===== config.mk =====
export PLATFORM = ihp-sg13g2
export DESIGN_NAME = timer_counter
export DESIGN_NICKNAME = d
export VERILOG_FILES = /design/src/rtl/timer_counter.sv
export SDC_FILE = /design/constraint.sdc
export NUM_CORES = 1
export LEC_CHECK = 0
export BUFFER_PORTS_ARGS = -buffer_cell sg13g2_buf_2
export CAP_MARGIN = 20
export CORE_MARGIN = 24
export CORE_UTILIZATION = 50
export CTS_CLUSTER_DIAMETER = 80
export DETAILED_ROUTE_END_ITERATION = 6
export GPL_ROUTABILITY_DRIVEN = 0
export HOLD_SLACK_MARGIN = 0.1
export PLACE_DENSITY = 0.75
export RECOVER_POWER = 25
export SYNTH_ARGS = -nofsm -noshare
export SYNTH_HDL_FRONTEND = slang
export SYNTH_SLANG_ARGS = --single-unit
export TNS_END_PERCENT = 10

===== constraint.sdc =====
create_clock -name clk -period 1.3 [get_ports clk]
set_input_delay 0 -clock clk [delete_from_list [all_inputs] [get_ports clk]]
set_output_delay 0 -clock clk [all_outputs]
set_load 0.01 [all_outputs]

===== src/rtl/timer_counter.sv =====
// Memory-mapped programmable down-counter with one-shot and auto-reload modes.
// Registers are CTRL, PRESET and COUNT. An interrupt flag is masked by CTRL.IM.
module timer_counter #(
    parameter logic [31:0] BASE_ADDR = 32'h0000_7F00
) (
    input  logic        clk,
    input  logic        reset,
    input  logic [31:0] addr,
    input  logic [3:0]  byteen,
    input  logic [31:0] wdata,
    output logic [31:0] rdata,
    output logic        irq
);

    localparam logic [1:0] S_IDLE = 2'd0;
    localparam logic [1:0] S_LOAD = 2'd1;
    localparam logic [1:0] S_CNT  = 2'd2;
    localparam logic [1:0] S_INT  = 2'd3;

    logic        en;
    logic [1:0]  mode;
    logic        im;
    logic [31:0] preset;
    logic [31:0] count;
    logic [1:0]  state;
    logic        flag;

    logic        hit;
    logic        wr_ctrl;
    logic        wr_preset;
    logic        auto_reload;
    logic        flag_set;
    logic        unused_addr;

    assign hit         = (addr[31:4] == BASE_ADDR[31:4]);
    assign wr_ctrl     = hit && (byteen == 4'b1111) && (addr[3:2] == 2'd0);
    assign wr_preset   = hit && (byteen == 4'b1111) && (addr[3:2] == 2'd1);
    assign auto_reload = (mode == 2'b01);
    assign flag_set    = (state == S_CNT) && en && (count <= 32'd1);
    assign unused_addr = ^addr[1:0];

    // A bus write to CTRL takes priority over the end-of-run EN clear.
    always_ff @(posedge clk or negedge reset) begin
        if (!reset) begin
            en   <= 1'b0;
            mode <= 2'b00;
            im   <= 1'b0;
        end else if (wr_ctrl) begin
            en   <= wdata[0];
            mode <= wdata[2:1];
            im   <= wdata[3];
        end else if ((state == S_INT) && !auto_reload) begin
            en   <= 1'b0;
        end
    end

    always_ff @(posedge clk or negedge reset) begin
        if (!reset) begin
            preset <= 32'd0;
        end else if (wr_preset) begin
            preset <= wdata;
        end
    end

    always_ff @(posedge clk or negedge reset) begin
        if (!reset) begin
            state <= S_IDLE;
            count <= 32'd0;
        end else begin
            case (state)
                S_IDLE: begin
                    if (en) state <= S_LOAD;
                end
                S_LOAD: begin
                    count <= preset;
                    state <= S_CNT;
                end
                S_CNT: begin
                    if (!en) begin
                        state <= S_IDLE;
                    end else if (count > 32'd1) begin
                        count <= count - 32'd1;
                    end else begin
                        count <= 32'd0;
                        state <= S_INT;
                    end
                end
                S_INT: begin
                    state <= auto_reload ? S_LOAD : S_IDLE;
                end
                default: state <= S_IDLE;
            endcase
        end
    end

    // Setting the flag wins over a same-cycle clearing bus write.
    always_ff @(posedge clk or negedge reset) begin
        if (!reset) begin
            flag <= 1'b0;
        end else if (flag_set) begin
            flag <= 1'b1;
        end else if (wr_ctrl || wr_preset) begin
            flag <= 1'b0;
        end else if ((state == S_INT) && auto_reload) begin
            flag <= 1'b0;
        end
    end

    assign irq = flag & im;

    always_comb begin
        rdata = 32'd0;
        if (hit) begin
            case (addr[3:2])
                2'd0:    rdata = {28'd0, im, mode, en};
                2'd1:    rdata = preset;
                2'd2:    rdata = count;
                default: rdata = 32'd0;
            endcase
        end
    end

endmodule


==> results of run 1 <==
through the flow:
stage               std cells  cell area, um2
floorplan                 473            7810
global route              716           10500
CTS                       709           10400
global placement          636            9200
detailed placement        636            9200
finish                    716           10500
repair_timing:
item	in CTS	in global routing
endpoints found under the hold margin	46	0
resized for setup	3	14
setup endpoints to repair	9	47
pin swaps	3	14
hold buffers	45	0
gates cloned	0	0
setup buffers	2	7
flip-flops by register name, summed over array words and instances, names as in the netlist:
register and flops:
count 32, preset 32, mode 2, state 2, en 1, flag 1, im 1
synthesized netlist by cell type, types with 10 or more instances:
cell / number / share of area
sg13g2_a22oi_1: 55 / 0.076
sg13g2_and2_1: 11 / 0.013
sg13g2_buf_1: 31 / 0.029
sg13g2_buf_4: 10 / 0.019
sg13g2_dfrbpq_1: 71 / 0.45
sg13g2_mux2_1: 41 / 0.095
sg13g2_nand2_1: 28 / 0.026
sg13g2_nand3_1: 45 / 0.052
sg13g2_nand4_1: 28 / 0.039
sg13g2_nor2_1: 44 / 0.041
sg13g2_nor3_1: 21 / 0.024
sg13g2_nor4_2: 12 / 0.033
sg13g2_o21ai_1: 15 / 0.017
critical path: stages, from the launching register on:
cell and delay, ps:
sg13g2_dfrbpq_1 180, sg13g2_nor4_2 220, sg13g2_buf_2 170, sg13g2_nand2_2 150
sg13g2_buf_1 130, sg13g2_or4_1 190, sg13g2_a22oi_1 90, sg13g2_o21ai_1 70
power groups by stage:
stage	combinational [mW]	sequential [mW]	clock [mW]
2_1_floorplan	0.0249	2.98	0
3_3_place_gp	0.139	2.98	0
3_5_place_dp	0.145	2.98	0
4_1_cts	0.219	2.95	1.58
5_1_grt	0.235	2.94	1.69
6_report	0.220	2.95	1.57
worst paths after layout:
kind | from | to | slack, ps | depth (start not counted)
min | addr[8] | flag$_DFFE_PN0P_ | 220 | 6
max in group asynchronous | reset | count[20]$_DFFE_PN0P_ | 480 | 4
max | count[4]$_DFFE_PN0P_ | count[25]$_DFFE_PN0P_ | -10 | 7
max reg2reg | count[4]$_DFFE_PN0P_ | count[25]$_DFFE_PN0P_ | -10 | 7
min in group asynchronous | reset | preset[8]$_DFFE_PN0P_ | 240 | 2
min reg2reg | flag$_DFFE_PN0P_ | flag$_DFFE_PN0P_ | 320 | 2
metal layers:
layer   up-vias  GRT usage  routed length (um)
Metal5        -          0                  18
Metal4        7    0.00116                1170
Metal3      227      0.129                8240
Metal2     2220      0.242               11300
Metal1     2292          -                   -
layout make-up:
type | count | area (um2) | share of cell area
Clock buffer | 17 | 392 | 0.0373
Sequential cell | 71 | 3490 | 0.332
Inverter | 5 | 27.2 | 0.00259
Multi-Input combinational cell | 349 | 3870 | 0.368
Clock inverter | 9 | 49.0 | 0.00466
Timing Repair Buffer | 265 | 2690 | 0.256
cells by family after synthesis:
logic type	synth area share
AOI/OAI and AO/OA	0.104
buffers and inverters	0.0646
DFF	0.445
muxes	0.0952
and+or+nand+nor	0.291
==> summary.txt, run 1 <==
===========================================================================================
Period Utilization, post-route                                                         1.01
Detail Route Antenna Nets                                                                 0
Worst clock skew on the final layout                                                3.65 ps
Horizontal extent of the die                                                         173 um
Hold Crit Class                                                                primary input to register
Flip-flop and latch count after synthesis                                                71
Final Slew Violations                                                                     0
Core Footprint                                                                   0.0151 mm2
Fin worst setup slack                                                              -14.0 ps
Clk buf depth                                                                             2
RSZ-0062 raised after global routing                                                   true
Setup Crit Path Kind                                                           register to register
Number of rows created at floorplan                                                      32
Status                                                                         finished with violations
Antenna violations before repair                                                          0
Utilization after layout                                                              0.696
Sequential share of power                                                             0.623
Leakage power total                                                                  370 nW
# Taps                                                                                    0
P per Cell Area                                                                  450 mW/mm2
Mean area per synthesized cell                                                     16.5 um2
Count of unresolved DRC violations after routing                                          0
Post-Syn Area                                                                   0.00781 mm2
Final HPWL from detailed placement                                                 15800 um
Final Hold Viols                                                                          0
CTS Buf Count                                                                            17
Violations in the final reports                                                max-fanout violations, negative setup slack
Maximum operating frequency                                                         761 MHz
Initial standard-cell utilization of the core                                         0.518
Cell count after synthesis                                                              473
Number of vias in the routed layout                                                    4746
Synthesis warning total                                                                   1
Via-to-Cell Ratio                                                                      6.63
CP Capture Type                                                                    register
# setup viols final                                                                       1
Number of max-fanout violations in the final report                                       1
Sequential area share after synthesis                                                 0.445
Total die area                                                                   0.0299 mm2
Max-capacitance violation count                                                           0
Final Critical Period                                                               1310 ps
Number of nets at the end of the flow                                                   779
Vias in the first global route                                                         4486
Growth of design area from synthesis to finish                                        34.5%
Distinct cell type count after synthesis                                                 28
Final setup TNS                                                                    -14.0 ps
Net switching power                                                                0.707 mW
Routed wire length per instance                                                     28.9 um
CTS tree                                                                              built
Clock sink count                                                                         71
Pin count of the biggest net entering global routing                                     17
Sort of element at the start of the critical path                                  register
Synth Flop Type                                                                sg13g2_dfrbpq_1
Ratio of cells with drive above 1 in the final layout                                 0.235
Switching Share                                                                       0.149
Overall track demand over capacity in global routing                                 0.0898
Clock root buffer master                                                       sg13g2_buf_4
Portion of total power attributed to combinational logic                              0.047
Total chip power                                                                    4.73 mW
Data required time at the worst endpoint                                            1510 ps
Net count of the mapped netlist                                                         543
Overflow left after global routing                                                        0
CP Data Arrival Time                                                                1530 ps
Fill cells                                                                              698
Worst-case vdd ir drop                                                             11700 uV
DP Worst Slack                                                                     -43.5 ps
Clock network latency to the later pin of the worst-skew pair                        330 ps
Number of levels the H-tree was split into                                                4
Most common cell after layout, fill and taps aside                             sg13g2_buf_2
Transition time of the tightest slew-check pin                                       309 ps
Slew Limit Headroom                                                                   0.877
Commonest non-fill, non-tap cells in the layout                                114 x sg13g2_buf_2, 93 x sg13g2_buf_1, 67 x sg13g2_dfrbpq_1, 55 x sg13g2_a22oi_1
Initial DRT Pass Iterations                                                               5
Total detailed-routing wirelength                                                  20700 um
Cell internal pwr                                                                   4.03 mW
Number of design-rule violations left by the first detailed-router iteration            356
Quantity of I/O buffers inserted on ports                                               100
Height of the die                                                                    173 um
I/O pins                                                                                103
Clock share of power                                                                  0.331
Clk slew on worst S/H paths                                                           30 ps
Worst hold margin                                                                    217 ps
Diodes inserted                                                                           0
Maximum fanout count along the critical path                                              7
Wire length of the first global-routing pass                                       31600 um
===========================================================================================
Note: power is estimated with default switching activity, not from simulation.
==> run 2: changes to the inputs <==
--- a/config.mk
+++ b/config.mk
@@ -7,13 +7,15 @@
 export LEC_CHECK = 0
 export BUFFER_PORTS_ARGS = -buffer_cell sg13g2_buf_2
 export CAP_MARGIN = 20
+export CELL_PAD_IN_SITES_DETAIL_PLACEMENT = 0
+export CELL_PAD_IN_SITES_GLOBAL_PLACEMENT = 1
 export CORE_MARGIN = 24
-export CORE_UTILIZATION = 50
+export CORE_UTILIZATION = 44
 export CTS_CLUSTER_DIAMETER = 80
 export DETAILED_ROUTE_END_ITERATION = 6
 export GPL_ROUTABILITY_DRIVEN = 0
 export HOLD_SLACK_MARGIN = 0.1
-export PLACE_DENSITY = 0.75
+export PLACE_DENSITY = 0.79
 export RECOVER_POWER = 25
 export SYNTH_ARGS = -nofsm -noshare
 export SYNTH_HDL_FRONTEND = slang
==> constraint.sdc (replaced) <==
create_clock -name clk -period 1.35 [get_ports clk]
set_input_delay 0 -clock clk [delete_from_list [all_inputs] [get_ports clk]]
set_output_delay 0 -clock clk [all_outputs]
set_load 0.01 [all_outputs]
==> run 2 against run 1 <==
First-iteration DRC count shrank 28%. Largest power group unchanged. Sequential power down 4%. Setup slack better by 36 ps. Cell count down 2.5%. Hold slack worse by 83 ps. The flow finishes with violations (max-fanout violations). Flip-flop and latch count did not move. Sequential share of layout area rose by 0.51 points. Routed wire length is 5.7% lower. Critical path depth is 1 higher. Clock skew rose by 4.7 ps. Global-route usage shrank 0.97 points. Clock power down 3%.
==> summary.txt, run 2 (same netlist as run 1, synthesis figures left out) <==
===========================================================================================
Status                                                                         finished with violations
Violations in the final reports                                                max-fanout violations
Number of vias in the routed layout                                                    4306
Pin count of the biggest net entering global routing                                     17
Number of levels the H-tree was split into                                                4
Final setup TNS                                                                        0 ps
Worst-case vdd ir drop                                                              8450 uV
# Taps                                                                                    0
Growth of design area from synthesis to finish                                        32.2%
Final Critical Period                                                               1330 ps
Vias in the first global route                                                         4560
Category of cells accounting for the largest share of critical-path delay      simple AND/OR/NAND/NOR gates
Setup repair bufs after CTS                                                               0
Ratio of cells with drive above 1 in the final layout                                 0.229
Initial standard-cell utilization of the core                                         0.457
Leakage power total                                                                  490 nW
Crit path buf inv count                                                                   3
Count of unresolved DRC violations after routing                                          0
Worst clock skew on the final layout                                                8.38 ps
CP endpoint                                                                    im$_DFFE_PN0P_
Sum of routed wire segments on Metal2                                              10300 um
Clk slew on worst S/H paths                                                           30 ps
Number of max-fanout violations in the final report                                       1
CP Capture Type                                                                    register
Number of design-rule violations left by the first detailed-router iteration            255
Max-capacitance violation count                                                           0
Data required time at the worst endpoint                                            1570 ps
Quantity of I/O buffers inserted on ports                                               100
Overall track demand over capacity in global routing                                 0.0800
I/O pins                                                                                103
Net switching power                                                                0.697 mW
Horizontal extent of the die                                                         181 um
FF-to-FF End                                                                   en$_DFFE_PN0P_
Wire length of the first global-routing pass                                       30600 um
RSZ-0062 raised after global routing                                                   true
Final Slew Violations                                                                     0
Total detailed-routing wirelength                                                  19500 um
DR WL Metal4                                                                         643 um
Worst reg2reg setup slack                                                             70 ps
Delay of the slowest cell on the worst path                                          380 ps
Clk buf depth                                                                             2
Setup Crit Path Kind                                                           primary input to register
Maximum operating frequency                                                         753 MHz
Clock sink count                                                                         71
Detail Route Antenna Nets                                                                 0
CP Data Arrival Time                                                                1550 ps
Number of nets at the end of the flow                                                   761
# setup viols final                                                                       0
Via-to-Cell Ratio                                                                      6.17
CP max stage cell                                                              sg13g2_dlygate4sd3_1
Cell internal pwr                                                                   3.87 mW
Reg2Reg Launch Point                                                           state[0]$_DFFE_PN0P_
Post-detailed-placement cell area                                               0.00910 mm2
Diodes inserted                                                                           0
Maximum fanout count along the critical path                                              6
Clock root buffer master                                                       sg13g2_buf_4
P per Cell Area                                                                  442 mW/mm2
Clock network latency to the later pin of the worst-skew pair                        340 ps
CTS tree                                                                              built
Final Hold Viols                                                                          0
Most common cell after layout, fill and taps aside                             sg13g2_buf_2
Metal3 layer wire length in the routed design                                       8510 um
Switching Share                                                                       0.153
Slew Limit Headroom                                                                   0.871
Cell depth of the worst flop-to-flop path                                                 6
Total die area                                                                   0.0329 mm2
Cells along the critical path                                                  buf_2, nor4_2, nand2_1, or4_1, buf_1, nor4_2, mux2_1, dlygate4sd3_1
Number of rows created at floorplan                                                      34
Sequential share of power                                                             0.621
CTS Buf Count                                                                            17
Post-route cell area                                                             0.0103 mm2
Cell count along the critical path                                                        8
Total chip power                                                                    4.57 mW
Clock share of power                                                                  0.335
Portion of total power attributed to combinational logic                              0.044
Initial DRT Pass Iterations                                                               4
Hold Crit Class                                                                primary input to register
Transition time of the tightest slew-check pin                                       322 ps
Critical path origin                                                               addr[15]
Registers with the most flip-flops                                             count (32), preset (32)
Period Utilization, post-route                                                        0.984
Cell repeated most along the worst path                                        sg13g2_nor4_2
Commonest non-fill, non-tap cells in the layout                                114 x sg13g2_buf_2, 79 x sg13g2_buf_1, 71 x sg13g2_dfrbpq_1, 55 x sg13g2_a22oi_1
Routed wire length per instance                                                     28.0 um
Height of the die                                                                    181 um
Antenna violations before repair                                                          0
Sort of element at the start of the critical path                              primary input
Core Footprint                                                                   0.0171 mm2
Overflow left after global routing                                                        0
Top routing layer in use                                                             Metal5
Final HPWL from detailed placement                                                 15200 um
===========================================================================================
[run 2: per-stage QoR]
| step | cells | setup slack [ps] | utilization | hold WS [ps] |
|---|---|---|---|---|
| 2_1_floorplan | 473 | 95.8 | - | 97.0 |
| 6_report | 698 | 22.2 | 0.604 | 134 |
| 3_3_place_gp | 627 | 85.2 | 0.532 | 189 |
| 5_1_grt | 698 | -14.0 | 0.604 | 139 |
| 3_5_place_dp | 627 | 55.0 | 0.532 | 189 |
| 4_1_cts | 698 | 30.2 | 0.601 | 124 |
[run 2: final cells by class]
class	count	area [um2]
fill	941	6760
multi-input combinational	349	3870
sequential	71	3480
timing repair buffer	247	2510
clock buffer	17	392
clock inverter	9	49.0
inverter	5	27.2
[run 2: layer usage]
| metal | global-route usage | up-vias |
|---|---|---|
| Metal5 | 0 | - |
| Metal4 | 0.000944 | 4 |
| Metal3 | 0.126 | 108 |
| Metal2 | 0.202 | 1938 |
| Metal1 | - | 2256 |
[run 2: power by group through the flow]
stage	clock, mW	sequential (mW)	combinational (mW)
finish	1.53	2.84	0.201
global route	1.65	2.83	0.217
CTS	1.55	2.84	0.201
detailed placement	0	2.87	0.139
global placement	0	2.87	0.135
floorplan	0	2.87	0.0240
[run 2: what timing repair did]
action,CTS,global route
resized for setup,0,12
endpoints found under the setup margin,0,34
endpoints found under the hold margin,54,0
hold buffers,45,0
[run 2: worst min-delay path, delay by kind of cell]
family	cells	cell delay, ps
and+or+nand+nor	2	140
muxes	1	100
buffers and inverters	2	170
[run 2: how the worst min path moves through the flow]
stage / endpoint / depth (start not counted) / slack [ps] / start
floorplan: count[0]$_DFFE_PN0P_ / 0 / 100 / reset
global placement: preset[6]$_DFFE_PN0P_ / 2 / 190 / wdata[6]
detailed placement: preset[7]$_DFFE_PN0P_ / 2 / 190 / wdata[7]
CTS: preset[10]$_DFFE_PN0P_ / 5 / 120 / byteen[0]
global route: preset[10]$_DFFE_PN0P_ / 5 / 140 / byteen[3]
finish: preset[10]$_DFFE_PN0P_ / 5 / 130 / byteen[0]
==> run 3: changes to the inputs <==
--- a/config.mk
+++ b/config.mk
@@ -16,7 +16,6 @@
 export GPL_ROUTABILITY_DRIVEN = 0
 export HOLD_SLACK_MARGIN = 0.1
 export PLACE_DENSITY = 0.79
-export RECOVER_POWER = 25
 export SYNTH_ARGS = -nofsm -noshare
 export SYNTH_HDL_FRONTEND = slang
 export SYNTH_SLANG_ARGS = --single-unit
==> run 3 against run 2 <==
The run still ends with max-fanout violations unresolved. Design area is essentially flat. Total power is essentially flat. Hold slack gained 2.6 ps. Sequential share of layout area is essentially flat. Fmax grew 0.15%. Count of clock-buffer cells in the layout is the same. Critical endpoint unchanged. Largest power group unchanged. Highest routed layer is now Metal4.
==> summary.txt, run 3 (same netlist as run 1, synthesis figures left out) <==
===========================================================================================
Max-capacitance violation count                                                           0
Number of nets at the end of the flow                                                   761
Routed wire length per instance                                                     28.1 um
Period Utilization, post-route                                                        0.982
Overall track demand over capacity in global routing                                 0.0800
Worst clock skew on the final layout                                                9.39 ps
Number of design-rule violations left by the first detailed-router iteration            241
Cell depth of the worst flop-to-flop path                                                 6
Maximum fanout count along the critical path                                              6
# setup viols final                                                                       0
Detail Route Antenna Nets                                                                 0
Initial DRT Pass Iterations                                                               4
Clock share of power                                                                  0.335
Quantity of I/O buffers inserted on ports                                               100
Switching Share                                                                       0.153
Wire length of the first global-routing pass                                       30600 um
Status                                                                         finished with violations
Worst hold margin                                                                    137 ps
CP Data Arrival Time                                                                1550 ps
Number of standard cells in the layout, taps in and fillers out                         698
# Taps                                                                                    0
Net switching power                                                                0.699 mW
Final HPWL from detailed placement                                                 15200 um
CP max stage cell                                                              sg13g2_dlygate4sd3_1
Setup repair bufs after CTS                                                               0
P per Cell Area                                                                  442 mW/mm2
Commonest non-fill, non-tap cells in the layout                                117 x sg13g2_buf_2, 76 x sg13g2_buf_1, 71 x sg13g2_dfrbpq_1, 55 x sg13g2_a22oi_1
Clock network latency to the later pin of the worst-skew pair                        340 ps
Vias in the first global route                                                         4560
Clk buf depth                                                                             2
Sort of element at the start of the critical path                              primary input
Portion of total power attributed to combinational logic                              0.044
Clock sink count                                                                         71
CP Capture Type                                                                    register
Pin count of the biggest net entering global routing                                     17
Setup Crit Path Kind                                                           primary input to register
Registers with the most flip-flops                                             count (32), preset (32)
CTS tree                                                                              built
Sequential share of power                                                             0.621
Number of levels the H-tree was split into                                                4
Slew Limit Headroom                                                                   0.872
CTS Buf Count                                                                            17
Horizontal extent of the die                                                         181 um
Ratio of cells with drive above 1 in the final layout                                 0.234
Hold Crit Class                                                                primary input to register
Cell internal pwr                                                                   3.87 mW
Data required time at the worst endpoint                                            1570 ps
Clk slew on worst S/H paths                                                           30 ps
Core Footprint                                                                   0.0171 mm2
Most common cell after layout, fill and taps aside                             sg13g2_buf_2
I/O pins                                                                                103
RSZ-0062 raised after global routing                                                   true
Final Hold Viols                                                                          0
Worst-case vdd ir drop                                                              8510 uV
Placed Cells                                                                            627
Clock root buffer master                                                       sg13g2_buf_4
Number of max-fanout violations in the final report                                       1
Maximum operating frequency                                                         754 MHz
Cells along the critical path                                                  buf_2, nor4_2, nand2_1, or4_1, buf_1, nor4_2, mux2_1, dlygate4sd3_1
Antenna violations before repair                                                          0
Number of rows created at floorplan                                                      34
Total die area                                                                   0.0329 mm2
Initial standard-cell utilization of the core                                         0.457
Count of unresolved DRC violations after routing                                          0
Leakage power total                                                                  490 nW
Cell repeated most along the worst path                                        sg13g2_nor4_2
Final Critical Period                                                               1330 ps
Final setup TNS                                                                        0 ps
Violations in the final reports                                                max-fanout violations
Height of the die                                                                    181 um
Delay of the slowest cell on the worst path                                          380 ps
Transition time of the tightest slew-check pin                                       322 ps
Overflow left after global routing                                                        0
Total detailed-routing wirelength                                                  19600 um
Number of cells traversed by the worst hold path                                          5
Final Slew Violations                                                                     0
Number of vias in the routed layout                                                    4314
Via-to-Cell Ratio                                                                      6.18
Diodes inserted                                                                           0
Growth of design area from synthesis to finish                                        32.2%
===========================================================================================
[run 3: cell count changes in the layout (fill, tap and decap cells not counted)]
cell,delta
sg13g2_buf_1,-3
sg13g2_buf_2,+3
[run 3: worst paths after layout]
| kind | slack (ps) | endpoint | startpoint |
|---|---|---|---|
| min reg2reg | 300 | flag$_DFFE_PN0P_ | flag$_DFFE_PN0P_ |
| max reg2reg | 70 | en$_DFFE_PN0P_ | state[0]$_DFFE_PN0P_ |
| max | 20 | im$_DFFE_PN0P_ | addr[15] |
| min in group asynchronous | 280 | flag$_DFFE_PN0P_ | reset |
| max in group asynchronous | 580 | preset[12]$_DFFE_PN0P_ | reset |
| min | 140 | preset[10]$_DFFE_PN0P_ | byteen[0] |
[run 3: through the flow]
step           cell area [um2]  utilization  total power [mW]  setup slack, ps
2_1_floorplan             7810            -              2.89             95.8
3_3_place_gp              9100        0.532              3.00             85.2
3_5_place_dp              9100        0.532              3.01             55.0
4_1_cts                  10300        0.601              4.58             30.2
5_1_grt                  10300        0.605              4.70            -14.0
6_report                 10300        0.605              4.57             24.1
[run 3: metal layers]
metal | track usage | vias up | routed length, um | share of wire
Metal5 | 0 | - | 0 | 0
Metal2 | 0.202 | 1941 | 10400 | 0.53
Metal3 | 0.126 | 115 | 8540 | 0.44
Metal4 | 0.000944 | 0 | 642 | 0.033
Metal1 | - | 2258 | - | -
[run 3: power by group through the flow]
stage | Sequential [mW] | Combinational, mW | Clock [mW]
6_report | 2.84 | 0.202 | 1.53
5_1_grt | 2.83 | 0.217 | 1.65
4_1_cts | 2.84 | 0.201 | 1.55
3_5_place_dp | 2.87 | 0.139 | 0
3_3_place_gp | 2.87 | 0.135 | 0
2_1_floorplan | 2.87 | 0.0240 | 0
[run 3: worst max-delay path, delay by kind of cell]
family	cells	cell delay, ps
and+or+nand+nor	4	730
muxes	1	230
buffers and inverters	3	570
[run 3: layout make-up]
type                    count  area [um2]
repair buffers            247        2510
inverters                   5        27.2
flip-flops and latches     71        3480
multi-input cells         349        3870
clock inverters             9        49.0
fillers                   938        6760
clock buffers              17         392
[run 3: what timing repair did]
item | CTS | global route
gates resized for setup | 0 | 12
endpoints found under the hold margin | 54 | 0
setup endpoints to repair | 0 | 34
hold buffers | 45 | 0
